This design was run with modified .lib files in place of the original ASAP7 PDK's. Gate delays, capacitances and power were changed (see the excerpt below), so these are not the results of the original ASAP7. The PDK's .lef, .gds and wire RC files are unchanged.

==> src/rtl/sense_debounce.sv <==
// Synchronises and debounces one raw board input; reports level, edge strobes and a saturating rise count.
// Optional LED activity stretcher is built only when SENSE_STRETCH_EN is defined.
module sense_debounce #(
  parameter int DEBOUNCE_CYCLES = 48000,
  parameter int CNT_W           = 16,
  parameter int STRETCH_CYCLES  = 4800000
) (
  input  logic             i_ifclk,
  input  logic             i_rst_n,
  input  logic             i_sense,
  input  logic             i_clr,
  output logic             o_level,
  output logic             o_rise,
  output logic             o_fall,
  output logic [CNT_W-1:0] o_count,
  output logic             o_sat,
  output logic             o_activity
);

  localparam int              DB_W    = $clog2(DEBOUNCE_CYCLES);
  localparam logic [DB_W-1:0] DB_LAST = DB_W'(DEBOUNCE_CYCLES - 1);
  localparam logic [CNT_W-1:0] CNT_MAX = '1;
  localparam logic [CNT_W-1:0] CNT_PRE = CNT_MAX - 1'b1;

  logic            s1;
  logic            s;
  logic [DB_W-1:0] db_cnt;
  logic            accept;

  // The input has disagreed with the accepted level for a full qualification window.
  assign accept = (s != o_level) && (db_cnt == DB_LAST);

  always_ff @(posedge i_ifclk or negedge i_rst_n) begin
    if (!i_rst_n) begin
      s1 <= 1'b0;
      s  <= 1'b0;
    end else begin
      s1 <= i_sense;
      s  <= s1;
    end
  end

  always_ff @(posedge i_ifclk or negedge i_rst_n) begin
    if (!i_rst_n) begin
      db_cnt  <= '0;
      o_level <= 1'b0;
      o_rise  <= 1'b0;
      o_fall  <= 1'b0;
    end else begin
      o_rise <= accept && s;
      o_fall <= accept && !s;
      if (s == o_level) begin
        db_cnt <= '0;
      end else if (accept) begin
        db_cnt  <= '0;
        o_level <= s;
      end else begin
        db_cnt <= db_cnt + 1'b1;
      end
    end
  end

  // A clear coinciding with a rise strobe keeps that rise, so the count restarts at one.
  always_ff @(posedge i_ifclk or negedge i_rst_n) begin
    if (!i_rst_n) begin
      o_count <= '0;
      o_sat   <= 1'b0;
    end else if (i_clr) begin
      o_count <= o_rise ? CNT_W'(1) : '0;
      o_sat   <= 1'b0;
    end else if (o_rise && (o_count != CNT_MAX)) begin
      o_count <= o_count + 1'b1;
      o_sat   <= (o_count == CNT_PRE);
    end
  end

`ifdef SENSE_STRETCH_EN
  localparam int              ST_W      = $clog2(STRETCH_CYCLES + 1);
  localparam logic [ST_W-1:0] ST_RELOAD = ST_W'(STRETCH_CYCLES - 1);

  logic [ST_W-1:0] st_cnt;

  // Each accepted edge reloads the window, so closely spaced edges merge into one long pulse.
  always_ff @(posedge i_ifclk or negedge i_rst_n) begin
    if (!i_rst_n) begin
      st_cnt     <= '0;
      o_activity <= 1'b0;
    end else if (accept) begin
      st_cnt     <= ST_RELOAD;
      o_activity <= 1'b1;
    end else if (st_cnt != '0) begin
      st_cnt <= st_cnt - 1'b1;
    end else begin
      o_activity <= 1'b0;
    end
  end
`else
  assign o_activity = 1'b0;
`endif

endmodule
==> config.mk <==
export PLATFORM = asap7
export DESIGN_NAME = sense_debounce
export DESIGN_NICKNAME = d
export VERILOG_FILES = /design/src/rtl/sense_debounce.sv
export SDC_FILE = /design/constraint.sdc
export NUM_CORES = 1
export LEC_CHECK = 0
export BC_NLDM_LIB_FILES = /design/modified/asap7sc7p5t_AO_RVT_FF_nldm_211120.lib /design/modified/asap7sc7p5t_INVBUF_RVT_FF_nldm_220122.lib /design/modified/asap7sc7p5t_OA_RVT_FF_nldm_211120.lib /design/modified/asap7sc7p5t_SIMPLE_RVT_FF_nldm_211120.lib /design/modified/asap7sc7p5t_SEQ_RVT_FF_nldm_220123.lib
export BUFFER_PORTS_ARGS = -buffer_cell BUFx2_ASAP7_75t_R
export CAP_MARGIN = 20
export CORE_ASPECT_RATIO = 1.2
export CORE_MARGIN = 1
export CORE_UTILIZATION = 40
export CORNER = BC
export DETAILED_ROUTE_END_ITERATION = 10
export PLACE_DENSITY = 0.71
export SLEW_MARGIN = 20
export SYNTH_ARGS = -nofsm -noshare
export SYNTH_HDL_FRONTEND = slang
export SYNTH_SLANG_ARGS = --single-unit
==> constraint.sdc <==
# times in ps, capacitances in fF
create_clock -name i_ifclk -period 320 [get_ports i_ifclk]
set_clock_uncertainty 5 [all_clocks]
set_input_delay 48 -clock i_ifclk [delete_from_list [all_inputs] [get_ports i_ifclk]]
set_output_delay 48 -clock i_ifclk [all_outputs]
set_load 2 [all_outputs]
==> asap7_excerpts/config.mk <==
# Excerpt of asap7/config.mk
# A value set with ?= is a default, which the design's own settings replace.
export DONT_USE_CELLS          = *x1p*_ASAP7* *xp*_ASAP7*
export DONT_USE_CELLS          += SDF* ICG*
export MIN_ROUTING_LAYER       ?= M2
export MIN_CLK_ROUTING_LAYER   ?= M4
export MAX_ROUTING_LAYER       ?= M7
==> asap7_excerpts/tech.lef <==
# Excerpt of asap7/lef/asap7_tech_1x_201209.lef
LAYER M1
  TYPE ROUTING ;
  DIRECTION VERTICAL ;
  PITCH 0.036 ;
  WIDTH 0.018 ;
END M1
LAYER M2
  TYPE ROUTING ;
  DIRECTION HORIZONTAL ;
  WIDTH 0.018 ;
  PITCH 0.045 0.036 ;
END M2
LAYER M3
  TYPE ROUTING ;
  DIRECTION VERTICAL ;
  PITCH 0.036 ;
  WIDTH 0.018 ;
END M3
LAYER M4
  TYPE ROUTING ;
  DIRECTION HORIZONTAL ;
  PITCH 0.048 ;
  WIDTH 0.024 ;
END M4
LAYER M5
  TYPE ROUTING ;
  DIRECTION VERTICAL ;
  PITCH 0.048 ;
  WIDTH 0.024 ;
END M5
LAYER M6
  TYPE ROUTING ;
  DIRECTION HORIZONTAL ;
  PITCH 0.064 ;
  WIDTH 0.032 ;
END M6
LAYER M7
  TYPE ROUTING ;
  DIRECTION VERTICAL ;
  PITCH 0.064 ;
  WIDTH 0.032 ;
  TYPE ROUTING ;
  DIRECTION VERTICAL ;
END M7
# Excerpt of asap7/lef/asap7sc7p5t_28_R_1x_220121a.lef
SITE asap7sc7p5t
  CLASS CORE ;
  SIZE 0.054 BY 0.270 ;
END asap7sc7p5t
==> asap7_excerpts/setRC.tcl <==
# Excerpt of asap7/setRC.tcl
# Resistance in kohm and capacitance in fF, per um of wire. Final timing uses extracted values instead.
set_layer_rc -layer M2 -resistance 4.62311E-02 -capacitance 1.84542E-01
set_layer_rc -layer M3 -resistance 3.63251E-02 -capacitance 1.53955E-01
set_layer_rc -layer M4 -resistance 2.03083E-02 -capacitance 1.89434E-01
set_layer_rc -layer M5 -resistance 1.93005E-02 -capacitance 1.71593E-01
set_layer_rc -layer M6 -resistance 1.18619E-02 -capacitance 1.76146E-01
set_layer_rc -layer M7 -resistance 1.25311E-02 -capacitance 1.47030E-01
set_wire_rc -signal -resistance 3.23151E-02 -capacitance 1.73323E-01
set_wire_rc -clock -resistance 5.13971E-02 -capacitance 1.44549E-01
==> asap7_excerpts/modified/cells.lib <==
/* Modified .lib (not the original ASAP7 values) */
/* An excerpt, not the whole library; the values are the modified ones that the flow read. Cells:
   for some kinds of gate, the type with the most total area after synthesis of run 1. Some cells of
   the worst setup path after synthesis of run 1 are included. Some of that path's arcs have their
   delay table, with only the index points near the path's slews and loads. The other tables are
   samples, cut to their first index points. All files have the units and conditions of the first.
   Other cells, attributes and tables are omitted. */
/* /design/modified/asap7sc7p5t_AO_RVT_FF_nldm_211120.lib (modified) */
library (asap7sc7p5t_AO_RVT_FF_nldm_211120) {
  delay_model : table_lookup;
  capacitive_load_unit (1,ff);
  leakage_power_unit : "1pW";
  time_unit : "1ps";
  voltage_unit : "1V";
  nom_voltage : 0.77;
  lu_table_template (delay_template_7x7_x1) {
    variable_1 : input_net_transition;
    variable_2 : total_output_net_capacitance;
  }
  cell (AO21x1_ASAP7_75t_R) {
    area : 0.08748;
    leakage_power () {
      value : 99.2383;
    }
    pin (Y) {
      direction : output;
      function : "(A1 * A2) + (B)";
      max_capacitance : 46.08;
      timing () {
        related_pin : "A1";
        timing_sense : positive_unate;
        timing_type : combinational;
        cell_rise (delay_template_7x7_x1) {
          index_1 ("5, 10, 20");
          index_2 ("0.72, 1.44");
          values ( \
            "22.8882, 27.1106", \
            "24.518, 28.7472", \
            "27.2163, 31.5229" \
          );
        }
      }
    }
    pin (A1) {
      direction : input;
      capacitance : 0.620008;
    }
    pin (A2) {
      direction : input;
      capacitance : 0.634173;
    }
    pin (B) {
      direction : input;
      capacitance : 0.634463;
    }
  }
}
/* /design/modified/asap7sc7p5t_INVBUF_RVT_FF_nldm_220122.lib (modified) */
library (asap7sc7p5t_INVBUF_RVT_FF_nldm_211120) {
  lu_table_template (delay_template_7x7_x1) {
    variable_1 : input_net_transition;
    variable_2 : total_output_net_capacitance;
  }
  cell (BUFx2_ASAP7_75t_R) {
    area : 0.0729;
    leakage_power () {
      value : 68.7131;
    }
    pin (Y) {
      direction : output;
      function : "A";
      max_capacitance : 92.16;
      timing () {
        related_pin : "A";
        timing_sense : positive_unate;
        timing_type : combinational;
        cell_fall (delay_template_7x7_x1) {
          index_1 ("10, 20");
          index_2 ("2.88, 5.76");
          values ( \
            "20.5217, 25.0272", \
            "24.2515, 28.7603" \
          );
        }
      }
    }
    pin (A) {
      direction : input;
      capacitance : 0.623205;
    }
  }
  cell (INVx1_ASAP7_75t_R) {
    area : 0.04374;
    leakage_power () {
      value : 24.136;
    }
    pin (Y) {
      direction : output;
      function : "!A";
      max_capacitance : 46.08;
      timing () {
        related_pin : "A";
        timing_sense : negative_unate;
        timing_type : combinational;
        cell_rise (delay_template_7x7_x1) {
          index_1 ("5, 10, 20");
          index_2 ("0.72, 1.44");
          values ( \
            "7.87653, 10.8715", \
            "10.118, 13.4218", \
            "13.2901, 17.6785" \
          );
        }
      }
    }
    pin (A) {
      direction : input;
      capacitance : 0.786273;
    }
  }
}
/* /design/modified/asap7sc7p5t_OA_RVT_FF_nldm_211120.lib (modified) */
library (asap7sc7p5t_OA_RVT_FF_nldm_211120) {
  lu_table_template (delay_template_7x7_x1) {
    variable_1 : input_net_transition;
    variable_2 : total_output_net_capacitance;
  }
  power_lut_template (power_template_7x7_x1) {
    variable_1 : input_transition_time;
    variable_2 : total_output_net_capacitance;
  }
  cell (OAI21x1_ASAP7_75t_R) {
    area : 0.11664;
    leakage_power () {
      value : 56.7763;
    }
    pin (Y) {
      direction : output;
      function : "(!A1 * !A2) + (!B)";
      max_capacitance : 46.08;
      timing () {
        related_pin : "A1";
        timing_sense : negative_unate;
        timing_type : combinational;
        cell_rise (delay_template_7x7_x1) {
          index_1 ("5, 10");
          index_2 ("0.72, 1.44");
          values ( \
            "8.0053, 10.017", \
            "9.586, 11.5662" \
          );
        }
      }
      internal_power () {
        related_pin : "B";
        when : "(!A1 * A2)";
        rise_power (power_template_7x7_x1) {
          index_1 ("5, 10, 20");
          index_2 ("0.72, 1.44");
          values ( \
            "0.421431, 0.42958", \
            "0.411668, 0.416585", \
            "0.411785, 0.415517" \
          );
        }
      }
    }
    pin (A1) {
      direction : input;
      capacitance : 0.991368;
    }
    pin (A2) {
      direction : input;
      capacitance : 0.863136;
    }
    pin (B) {
      direction : input;
      capacitance : 1.10311;
    }
  }
}
/* /design/modified/asap7sc7p5t_SIMPLE_RVT_FF_nldm_211120.lib (modified) */
library (asap7sc7p5t_SIMPLE_RVT_FF_nldm_250407) {
  lu_table_template (delay_template_7x7) {
    variable_1 : input_net_transition;
    variable_2 : total_output_net_capacitance;
  }
  power_lut_template (power_template_7x7) {
    variable_1 : input_transition_time;
    variable_2 : total_output_net_capacitance;
  }
  cell (AND2x2_ASAP7_75t_R) {
    area : 0.08748;
    pin (Y) {
      direction : output;
      function : "(A * B)";
      max_capacitance : 92.16;
      timing () {
        related_pin : "B";
        timing_sense : positive_unate;
        timing_type : combinational;
        cell_rise (delay_template_7x7) {
          index_1 ("5, 10, 20, 40");
          index_2 ("1.44, 2.88");
          values ( \
            "19.646, 23.0364", \
            "21.61, 24.9857", \
            "25.2099, 28.5838", \
            "29.97, 33.4121" \
          );
        }
      }
    }
    pin (A) {
      direction : input;
      capacitance : 0.644701;
    }
    pin (B) {
      direction : input;
      capacitance : 0.657793;
    }
  }
  cell (AND3x1_ASAP7_75t_R) {
    area : 0.08748;
    cell_leakage_power : 46.4273;
    leakage_power () {
      value : 46.4273;
    }
    pin (Y) {
      direction : output;
      function : "(A * B * C)";
      max_capacitance : 46.08;
    }
    pin (A) {
      direction : input;
      capacitance : 0.744787;
    }
    pin (B) {
      direction : input;
      capacitance : 0.69819;
    }
    pin (C) {
      direction : input;
      capacitance : 0.735775;
    }
  }
  cell (NAND2x1_ASAP7_75t_R) {
    area : 0.08748;
    cell_leakage_power : 49.6555;
    leakage_power () {
      value : 49.6555;
    }
    pin (Y) {
      direction : output;
      function : "(!A) + (!B)";
      max_capacitance : 46.08;
      timing () {
        related_pin : "A";
        timing_sense : negative_unate;
        timing_type : combinational;
        cell_rise (delay_template_7x7) {
          index_1 ("5, 10");
          index_2 ("0.72, 1.44");
          values ( \
            "9.15083, 11.5135", \
            "11.0849, 13.4617" \
          );
        }
      }
    }
    pin (A) {
      direction : input;
      capacitance : 0.981872;
    }
    pin (B) {
      direction : input;
      capacitance : 0.9833;
    }
  }
  cell (NOR2x1_ASAP7_75t_R) {
    area : 0.08748;
    cell_leakage_power : 29.8174;
    leakage_power () {
      value : 29.8174;
    }
    pin (Y) {
      direction : output;
      function : "(!A * !B)";
      max_capacitance : 46.08;
      timing () {
        related_pin : "A";
        timing_sense : negative_unate;
        timing_type : combinational;
        cell_rise (delay_template_7x7) {
          index_1 ("5, 10");
          index_2 ("0.72, 1.44");
          values ( \
            "12.2873, 15.7083", \
            "14.4944, 18.0246" \
          );
        }
      }
    }
    pin (A) {
      direction : input;
      capacitance : 0.91513;
    }
    pin (B) {
      direction : input;
      capacitance : 0.92752;
    }
  }
  cell (OR4x1_ASAP7_75t_R) {
    area : 0.10206;
    cell_leakage_power : 63.5098;
    leakage_power () {
      value : 63.5098;
    }
    pin (Y) {
      direction : output;
      function : "(A) + (B) + (C) + (D)";
      max_capacitance : 46.08;
      internal_power () {
        related_pin : "D";
        rise_power (power_template_7x7) {
          index_1 ("5, 10");
          index_2 ("0.72, 1.44, 2.88");
          values ( \
            "0.240462, 0.248291, 0.25544", \
            "0.238379, 0.246338, 0.252918" \
          );
        }
      }
    }
    pin (A) {
      direction : input;
      capacitance : 0.505836;
    }
    pin (B) {
      direction : input;
      capacitance : 0.472507;
    }
    pin (C) {
      direction : input;
      capacitance : 0.471497;
    }
    pin (D) {
      direction : input;
      capacitance : 0.485441;
    }
  }
  cell (OR5x1_ASAP7_75t_R) {
    area : 0.11664;
    pin (Y) {
      direction : output;
      function : "(A) + (B) + (C) + (D) + (E)";
      max_capacitance : 46.08;
      timing () {
        related_pin : "E";
        timing_sense : positive_unate;
        timing_type : combinational;
        cell_fall (delay_template_7x7) {
          index_1 ("40, 80, 160");
          index_2 ("0.72, 1.44, 2.88");
          values ( \
            "44.4965, 48.4134, 54.761", \
            "48.1991, 52.2383, 58.7764", \
            "53.4607, 57.6767, 64.4167" \
          );
        }
      }
    }
    pin (A) {
      direction : input;
      capacitance : 0.436852;
    }
    pin (B) {
      direction : input;
      capacitance : 0.402308;
    }
    pin (C) {
      direction : input;
      capacitance : 0.400765;
    }
    pin (D) {
      direction : input;
      capacitance : 0.401078;
    }
    pin (E) {
      direction : input;
      capacitance : 0.43247;
    }
  }
  cell (TIEHIx1_ASAP7_75t_R) {
    area : 0.04374;
    cell_leakage_power : 1.00322;
    leakage_power () {
      value : 1.00322;
    }
    pin (H) {
      direction : output;
      function : "1";
    }
  }
  cell (XOR2x2_ASAP7_75t_R) {
    area : 0.16038;
    cell_leakage_power : 123.022;
    leakage_power () {
      value : 123.022;
    }
    pin (Y) {
      direction : output;
      function : "(A * !B) + (!A * B)";
      max_capacitance : 92.16;
      timing () {
        related_pin : "B";
        timing_sense : non_unate;
        timing_type : combinational;
        cell_rise (delay_template_7x7) {
          index_1 ("20, 40");
          index_2 ("1.44, 2.88");
          values ( \
            "47.6319, 52.0392", \
            "55.0722, 59.4599" \
          );
        }
      }
    }
    pin (A) {
      direction : input;
      capacitance : 0.946035;
    }
    pin (B) {
      direction : input;
      capacitance : 1.02765;
    }
  }
}
/* /design/modified/asap7sc7p5t_SEQ_RVT_FF_nldm_220123.lib (modified) */
library (asap7sc7p5t_SEQ_RVT_FF_nldm_220123) {
  lu_table_template (delay_template_7x7) {
    variable_1 : input_net_transition;
    variable_2 : total_output_net_capacitance;
  }
  power_lut_template (passive_power_template_7x1) {
    variable_1 : input_transition_time;
  }
  cell (DFFASRHQNx1_ASAP7_75t_R) {
    area : 0.37908;
    leakage_power () {
      value : 224.992;
    }
    pin (QN) {
      direction : output;
      function : "IQN";
      max_capacitance : 46.08;
      timing () {
        related_pin : "CLK";
        timing_sense : non_unate;
        timing_type : rising_edge;
        cell_fall (delay_template_7x7) {
          index_1 ("5, 10, 20");
          index_2 ("1.44, 2.88, 5.76");
          values ( \
            "55.8082, 64.5241, 77.8181", \
            "57.9295, 66.6464, 79.9364", \
            "61.788, 70.5168, 83.8074" \
          );
        }
      }
    }
    pin (CLK) {
      direction : input;
      capacitance : 0.442774;
      internal_power () {
        when : "(!D * !RESETN * !SETN * !QN)";
        rise_power (passive_power_template_7x1) {
          index_1 ("5, 10, 20");
          values ( \
            "0.384675, 0.379109, 0.373718" \
          );
        }
      }
    }
    pin (D) {
      direction : input;
      capacitance : 0.548618;
    }
    pin (RESETN) {
      direction : input;
      capacitance : 0.70656;
    }
    pin (SETN) {
      direction : input;
      capacitance : 1.02472;
    }
    ff (IQN,IQNN) {
      clear : "!SETN";
      clocked_on : "CLK";
      next_state : "!D";
      preset : "!RESETN";
    }
  }
}
The following results are with the modified .lib, not the original.
== Word level (Yosys, flattened, before mapping) ==
Index checks and enable logic that the tools add are counted.

* Flip-flop bits (word level): 38

* Add/sub/neg operators: 2
* Eq/ne operators: 5
* Mux-type cells: 7
* Bitwise gates (word level): 1
* Reduce and logical (&&, ||, !) cells: 7

{| class="wikitable"
|+ Operators by type and width
! operator !! count
|-
| 16-bit two-way mux || 4
|-
| 16-bit by 1-bit adder with 16-bit output (second input constant) || 2
|-
| 16-bit == test (second input constant) || 2
|-
| 16-bit != test (second input constant) || 1
|-
| 1-bit logical AND || 4
|-
| 1-bit two-way mux || 3
|-
| 2-bit AND reduction || 1
|-
| 2-bit nonzero test || 1
|-
| 1-bit == test || 1
|-
| 1-bit logical NOT || 1
|-
| 1-bit != test || 1
|-
| 1-bit inverter || 1
|}

== Logic depth before layout (Yosys ltp) ==
Gate-level depths: netlist of run 1.

* Word-level depth: 4
* Gate-level depth with buffers: 7

== Least setup slack after synthesis of run 1 ==
Ideal clock, no wire load.

* Path type: reg2reg
* From: register db_cnt[0]
* To: register db_cnt[12]
* Data arrival time: 244.4 ps
* Required time: 294.6 ps
* Setup slack: 50.2 ps
* Stages on the path, launching flop included: 6
* Buffers on the path: 1
* Period minus slack after synthesis: 269.8 ps
* Path through: DFFASRHQNx1 OR5x1 BUFx2 OR4x1 XOR2x2 AND2x2

* Longest elaborated chain between the ends: 4
* Elaborated cells between the ends (all ways): 5
* Classes of those cells: add/sub: 1; eq/ne: 1; mux: 2; reduce/logical: 1

{| class="wikitable"
|+ Ends and longest elaborated chain
! item !! RTL line !! source
|-
| start: declaration || 27 || <nowiki>logic [DB_W-1:0] db_cnt;</nowiki>
|-
| start signal: assignment || 58 || <nowiki>db_cnt <= db_cnt + 1'b1;</nowiki>
|-
| parallel branches: the longest is 2 deep, another holds 16-bit by 1-bit adder with 16-bit output || n/a ||
|-
| 16-bit two-way mux * || 54 || <nowiki>end else if (accept) begin</nowiki>
|-
| 16-bit two-way mux * || 52 || <nowiki>if (s == o_level) begin</nowiki>
|}

Every way passes the cells marked *.
A chain may end at the register's enable or synchronous reset.

== Worst setup path in the final report of run 1 ==
* From: register o_count[5]
* To: register o_count[8]

* Longest elaborated chain between the ends: 3
* Elaborated cells between the ends (all ways): 6
* Classes of those cells: add/sub: 1; eq/ne: 1; mux: 2; reduce/logical: 2

{| class="wikitable"
|+ Ends and longest elaborated chain
! item !! RTL line !! source
|-
| start: declaration || 15 || <nowiki>output logic [CNT_W-1:0] o_count,</nowiki>
|-
| start signal: assignment || 69 || <nowiki>o_count <= o_rise ? CNT_W'(1) : '0;</nowiki>
|-
| start signal: assignment || 72 || <nowiki>o_count <= o_count + 1'b1;</nowiki>
|-
| 16-bit by 1-bit adder with 16-bit output / 16-bit != test (equally long branches) || 72, 71 ||
|-
| 16-bit two-way mux / 1-bit logical AND (equally long branches) || 71 || <nowiki>end else if (o_rise && (o_count != CNT_MAX)) begin</nowiki>
|-
| 16-bit two-way mux / 2-bit nonzero test (equally long branches) || n/a ||
|}

Parallel ways exist; a longest one is shown, timed or not. The select of a mux whose other input is x is not followed.

== Use of the excerpt's cells after synthesis of run 1 ==
{| class="wikitable"
|+ Cells by type
! cell !! count !! total area (µm²)
|-
| DFFASRHQNx1 || 38 || 14.405
|-
| OAI21x1 || 13 || 1.516
|-
| OR4x1 || 13 || 1.327
|-
| AND3x1 || 13 || 1.137
|-
| INVx1 || 24 || 1.050
|-
| BUFx2 || 14 || 1.021
|-
| NAND2x1 || 10 || 0.875
|-
| OR5x1 || 6 || 0.700
|-
| XOR2x2 || 4 || 0.642
|-
| NOR2x1 || 7 || 0.612
|-
| AND2x2 || 6 || 0.525
|-
| AO21x1 || 6 || 0.525
|-
| TIEHIx1 || 1 || 0.044
|-
| other types (14) || 48 || 5.161
|-
| total || 203 || 29.539
|}

== Worst setup path after synthesis of run 1, arc by arc ==
Ideal clock, no wire load.

* Path type: reg2reg
* Clock arrival at the launching flip-flop: 0.0 ps

{| class="wikitable"
|+ Arcs
! cell !! arc !! edge in and out !! input transition (ps) !! fanout !! load (fF) !! cell delay (ps) !! output arrival (ps)
|-
| DFFASRHQNx1 || CLK->QN || rise->fall || 0.0 || 5 || 3.45 || 65.0 || 65.0
|-
| OR5x1 || E->Y || fall->fall || 40.7 || 1 || 0.62 || 44.0 || 109.1
|-
| BUFx2 || A->Y || fall->fall || 13.6 || 9 || 5.41 || 25.8 || 134.9
|-
| OR4x1 || C->Y || fall->fall || 19.7 || 3 || 2.63 || 42.3 || 177.2
|-
| XOR2x2 || B->Y || fall->rise || 24.9 || 1 || 0.66 || 47.1 || 224.2
|-
| AND2x2 || B->Y || rise->rise || 11.8 || 1 || 0.55 || 20.2 || 244.4
|}

* Data arrival time: 244.4 ps
* Required time: 294.6 ps
* Setup slack: 50.2 ps

The following results are with the modified .lib, not the original.
==> run metrics, run 1 <==
Die Footprint 112.4 um^2; Final HPWL DP about 350 um; # DRC 0; clock latency on the worst-skew pair about 46 ps; period utilization 89.77%; vias in the first global route 1800; hold crit path type in2reg; Initial Util about two fifths; Die X 9.844 um; antenna-violating nets left 0; Max transition margin 59.45%; DR pass1 iterations 3; grt total ovfl 0; # rows 34; commonest non-fill, non-tap cells in the layout DFFASRHQNx1 (38), TIEHIx1 (38), BUFx2 (31); max-cap viol count 0; first-pass GRT wire length 796 um; layout cell share with drive strength beyond 1 a little over a quarter; Sink Count 38; minimum clock period 287.3 ps; # IOs 25; Iter 0 DRT Violations 53; die height 11.41 um; Total Routed Length ~480 um; syn avg cell area ~0.15 um^2; status finished, final reports clean; Slew Limit Fails 0; part of the Yosys area used for sequential elements approximately 49%; Synth Register Bits 38; root buffer cell BUFx2; Worst setup EP type flip-flop; synth-to-layout area growth 17.18%; synthesized instance count 203; leakage power roughly 0.014 uW; Crit Path Class reg2reg; PD cells around 6200 nW/um^2; antenna fix cells 0; clk buf depth 2; core area roughly 71 um^2; Vias just under 2000; post-cts gate resize count 0; GP Congestion ~0.57; H-tree Lvls 2; CTS tree built; Synth warnings 1; Sum Neg Setup Slack 0 ps; worst slew pin tran about 130 ps; nets@finish ~270; final setup vio count 0; GRT Overall Usage 5.353%; Hold Vio Cnt, Final 0; Synth cell types 27; Synth Flop Type DFFASRHQNx1; Max VDD drop 1558 uV; crit path max fanout 11; crit path DAT between 300 and 400 ps; total CTS buffers 5; DR vias/cell around 6; Crit path required time ~350 ps; largest net degree at the start of global routing 39; fmax ~3.5 GHz; Wirelength per Cell 1.450 um; async set-reset flop share out of synthesis 100.0%; port buffer count 23; Inst Count DP ~320; startpoint class of the critical path flip-flop; RSZ-0062 raised after global routing no; clk slew on worst S/H paths between 20 and 30 ps; Post-Syn Area slightly below 30 um^2; Finished Layout Cells roughly 330
[where the power goes]
part / total (uW) / switching, uW / internal, uW
clock: 81.6 / 51.3 / 30.4
sequential: 119 / 1.89 / 117
combinational: 15.2 / 11.0 / 4.19
[synthesized netlist by cell type, drive strengths merged, types with 3 or more instances]
cell       count  area, um^2
DFFASRHQN     38       14.41
OA21           5      0.5103
OR3           12       1.050
NOR3           3      0.4811
BUF           17       1.400
INV           24       1.050
XOR2           4      0.6415
NOR2           7      0.6124
NAND2         10      0.8748
AND5           3      0.3499
OR4           13       1.327
OR2            6      0.5249
OA211          9       1.050
AO21           7      0.6269
OAI21         13       1.516
AND2           6      0.5249
AND3          13       1.137
OR5            6      0.6998
[cells by family after synthesis]
group	count (synthesis)	share of synthesized area [%]
AND/OR/NAND/NOR	80	26.01
other	2	0.2962
AO/OA/AOI/OAI	37	13.92
flip-flops	38	48.77
XOR/XNOR	5	2.715
buffers and inverters	41	8.292
[worst max-delay path: stages, from the launching register on]
cell and delay (ps):
DFFASRHQNx1 76, OR4x1 59, OR3x1 59, AO21x1 51, AOI21x1 21
[area by class of cell]
class                   count  area (um^2)
inverters                  24        1.050
fillers                   372        36.77
flip-flops and latches     38        14.41
clock buffers               7       0.5103
repair buffers             31        2.362
tie cells                  39        1.706
multi-input cells         122        12.60
well taps                  68        1.983
[final timing paths]
| kind | start | to | slack (ps) | depth (start not counted) |
|---|---|---|---|---|
| worst max-delay path | o_count[5]$_DFFE_PN0P_ | o_count[8]$_DFFE_PN0P_ | 33 | 4 |
| worst min-delay path | i_sense | s1$_DFF_PN0_ | 4 | 2 |
| worst max register to register | o_count[5]$_DFFE_PN0P_ | o_count[8]$_DFFE_PN0P_ | 33 | 4 |
| worst min register to register | s1$_DFF_PN0_ | s$_DFF_PN0_ | 41 | 1 |
| max in group asynchronous | i_rst_n | db_cnt[0]$_DFF_PN0_ | 273 | 1 |
| min in group asynchronous | i_rst_n | o_count[11]$_DFFE_PN0P_ | 7 | 1 |
[layer usage]
layer	share of wire (%)	track usage, %	routed length, um	vias up
M1	-	-	-	771
M2	38	11.46	183	1111
M3	53	11.08	251	91
M4	5.9	1.575	28	17
M5	2.7	2.007	13	0
M6	0	0	0	0
M7	0	0	0	-
[flip-flops by register name (all words and copies together), names as in the netlist]
name	flops
o_count	16
o_fall	1
s	1
db_cnt	16
o_sat	1
o_rise	1
o_level	1
s1	1
[per-stage QoR]
stage          hold WS (ps)  total power (uW)  instance area [um^2]  utilization (%)  worst slack (ps)
4_1_cts               2.429             218.1                 34.61            48.49             34.54
5_1_grt              0.6310             223.4                 34.61            48.49             27.14
6_report              4.445             215.5                 34.61            48.49             32.74
3_3_place_gp          40.58             137.4                 34.03            47.67             40.33
2_1_floorplan         19.67             133.4                 31.16                -             50.17
3_5_place_dp          41.65             137.5                 34.03            47.67             37.78
[what timing repair did]
action                     in CTS  in global routing
setup buffers                   0                  0
hold endpoints to repair        1                  0
setup endpoints to repair       0                  0
hold buffers                    1                  0
No activity file was read; power rests on OpenSTA's default activity.
==> run 2: changes to the inputs <==
Settings changed: CORE_UTILIZATION 40 to 58, PLACE_DENSITY 0.71 to 0.92.
The following results are with the modified .lib, not the original.
==> run metrics, run 2 (synthesis gave the netlist of run 1 again) <==
leakage power 0.01391 uW; post-cts gate resize count 0; # DRC 0; layout cell share with drive strength beyond 1 a little over a quarter; max-cap viol count 0; worst slew pin tran 138.7 ps; GRT Overall Usage ~7.8%; Top Registers db_cnt: 16 flops, o_count: 16 flops; clk buf depth 2; Crit path required time 344 ps; DR pass1 iterations 2; port buffer count 23; antenna fix cells 0; Slew Limit Fails 0; minimum clock period 290.4 ps; # IOs 25; total CTS buffers 5; Post-CTS Hold Buffers 1; # rows 28; H-tree Lvls 2; Crit Path Class reg2reg; Hold Vio Cnt, Final 1; clock power share a little under two fifths; PD cells between 6000 and 7000 nW/um^2; Initial Util roughly three fifths; Vias between 2000 and 2500; Sink Count 38; core area 48.99 um^2; CTS tree built; Worst setup EP type flip-flop; final setup vio count 0; Sum Neg Setup Slack 0 ps; crit path DAT approximately 310 ps; Fill cells ~230; FF-to-FF path depth 4; clock latency on the worst-skew pair about 47 ps; Finished Layout Cells 319; Wirelength per Cell approximately 1.5 um; antenna-violating nets left 0; area post-placement ~34 um^2; sequential share of power roughly 56%; Iter 0 DRT Violations 35; grt total ovfl 0; commonest non-fill, non-tap cells in the layout DFFASRHQNx1 (38), TIEHIx1 (38), BUFx2 (30); Die Footprint ~84 um^2; period utilization 90.74%; RSZ-0062 raised after global routing no; clk slew on worst S/H paths between 20 and 30 ps; die height around 9.8 um; synth-to-layout area growth 16.29%; Crit. Startpoint o_count[0]$_DFFE_PN0P_; nets@finish approximately 270; Hold Slack -0.1137 ps; fmax between 3 and 4 GHz; switching part of the total a little under a third; Final HPWL DP 365.8 um; Max VDD drop roughly 1500 uV; Final Core Density between 70% and 80%; crit path max fanout 11; first-pass GRT wire length just over 800 um; Die X between 8 and 9 um; Pint approximately 150 uW; Logic pwr share 7.2%; startpoint class of the critical path flip-flop; DR vias/cell about 6.4; largest net degree at the start of global routing 39; violated checks hold timing; root buffer cell BUFx2; design area 34.35 um^2; vias in the first global route between 1500 and 2000; Total Routed Length 484 um; Inst Count DP between 300 and 400; GP Congestion 0.5342; worst r2r src o_count[0]$_DFFE_PN0P_; hold crit path type in2async; # Post-CTS Setup Buffers 0; switching pwr between 60 and 70 uW; status complete, but fails checks; Max transition margin around 57%
## run 2: changes by cell type in the layout (fill, tap and decap cells not counted)
cell	delta
BUFx2	-1
INVx1	+1
INVx2	+2
## run 2: power by group through the flow
stage	clock [uW]	combinational (uW)	sequential (uW)
after floorplan	0	11.0	122
after global placement	0	14.7	123
after detailed placement	0	14.8	123
after CTS	80.3	15.0	119
after global routing	84.9	16.8	119
final	79.7	15.5	119
## run 2: final timing paths
check,to,slack (ps)
max,o_count[13]$_DFFE_PN0P_,30
min,s$_DFF_PN0_,-0.1
max reg2reg,o_count[13]$_DFFE_PN0P_,30
min reg2reg,s$_DFF_PN0_,41
max in group asynchronous,db_cnt[6]$_DFF_PN0_,269
min in group i_ifclk,o_sat$_DFFE_PN0P_,12
## run 2: final cells by class
type                    count  area, um^2  share of cell area (%)
clock buffers               5      0.3645                   1.061
flip-flops and latches     38       14.41                   41.94
repair buffers             32       2.435                   7.088
well taps                  56       1.633                   4.754
tie cells                  39       1.706                   4.966
clock inverters             3      0.1604                  0.4669
multi-input cells         122       12.60                   36.67
inverters                  24       1.050                   3.056
## run 2: metrics by stage
stage          hold slack [ps]  total power [uW]  worst slack (ps)
2_1_floorplan            19.67             133.4             50.17
3_3_place_gp             40.81             137.3             40.94
3_5_place_dp             41.67             137.4             39.09
4_1_cts                  1.456             214.1             33.32
5_1_grt                  6.501             220.5             21.50
6_report               -0.1137             213.9             29.65
## run 2: critical path, cell delays in order, from the launching register on
cell and delay [ps]:
DFFASRHQNx1 75, OR5x1 73, NOR3x1 45, AND5x1 45, AO21x2 27
## run 2: routing by layer
layer  track usage (%)  wire length [um]  part of all wire, %  vias to the layer above
M2               16.36               172                   36                     1135
M3               16.13               255                   53                      124
M5               3.046                16                  3.3                        0
M7                   0                 0                    0                        -
M4               2.469                39                  8.1                       21
M6                   0                 0                    0                        0
M1                   -                 -                    -                      774
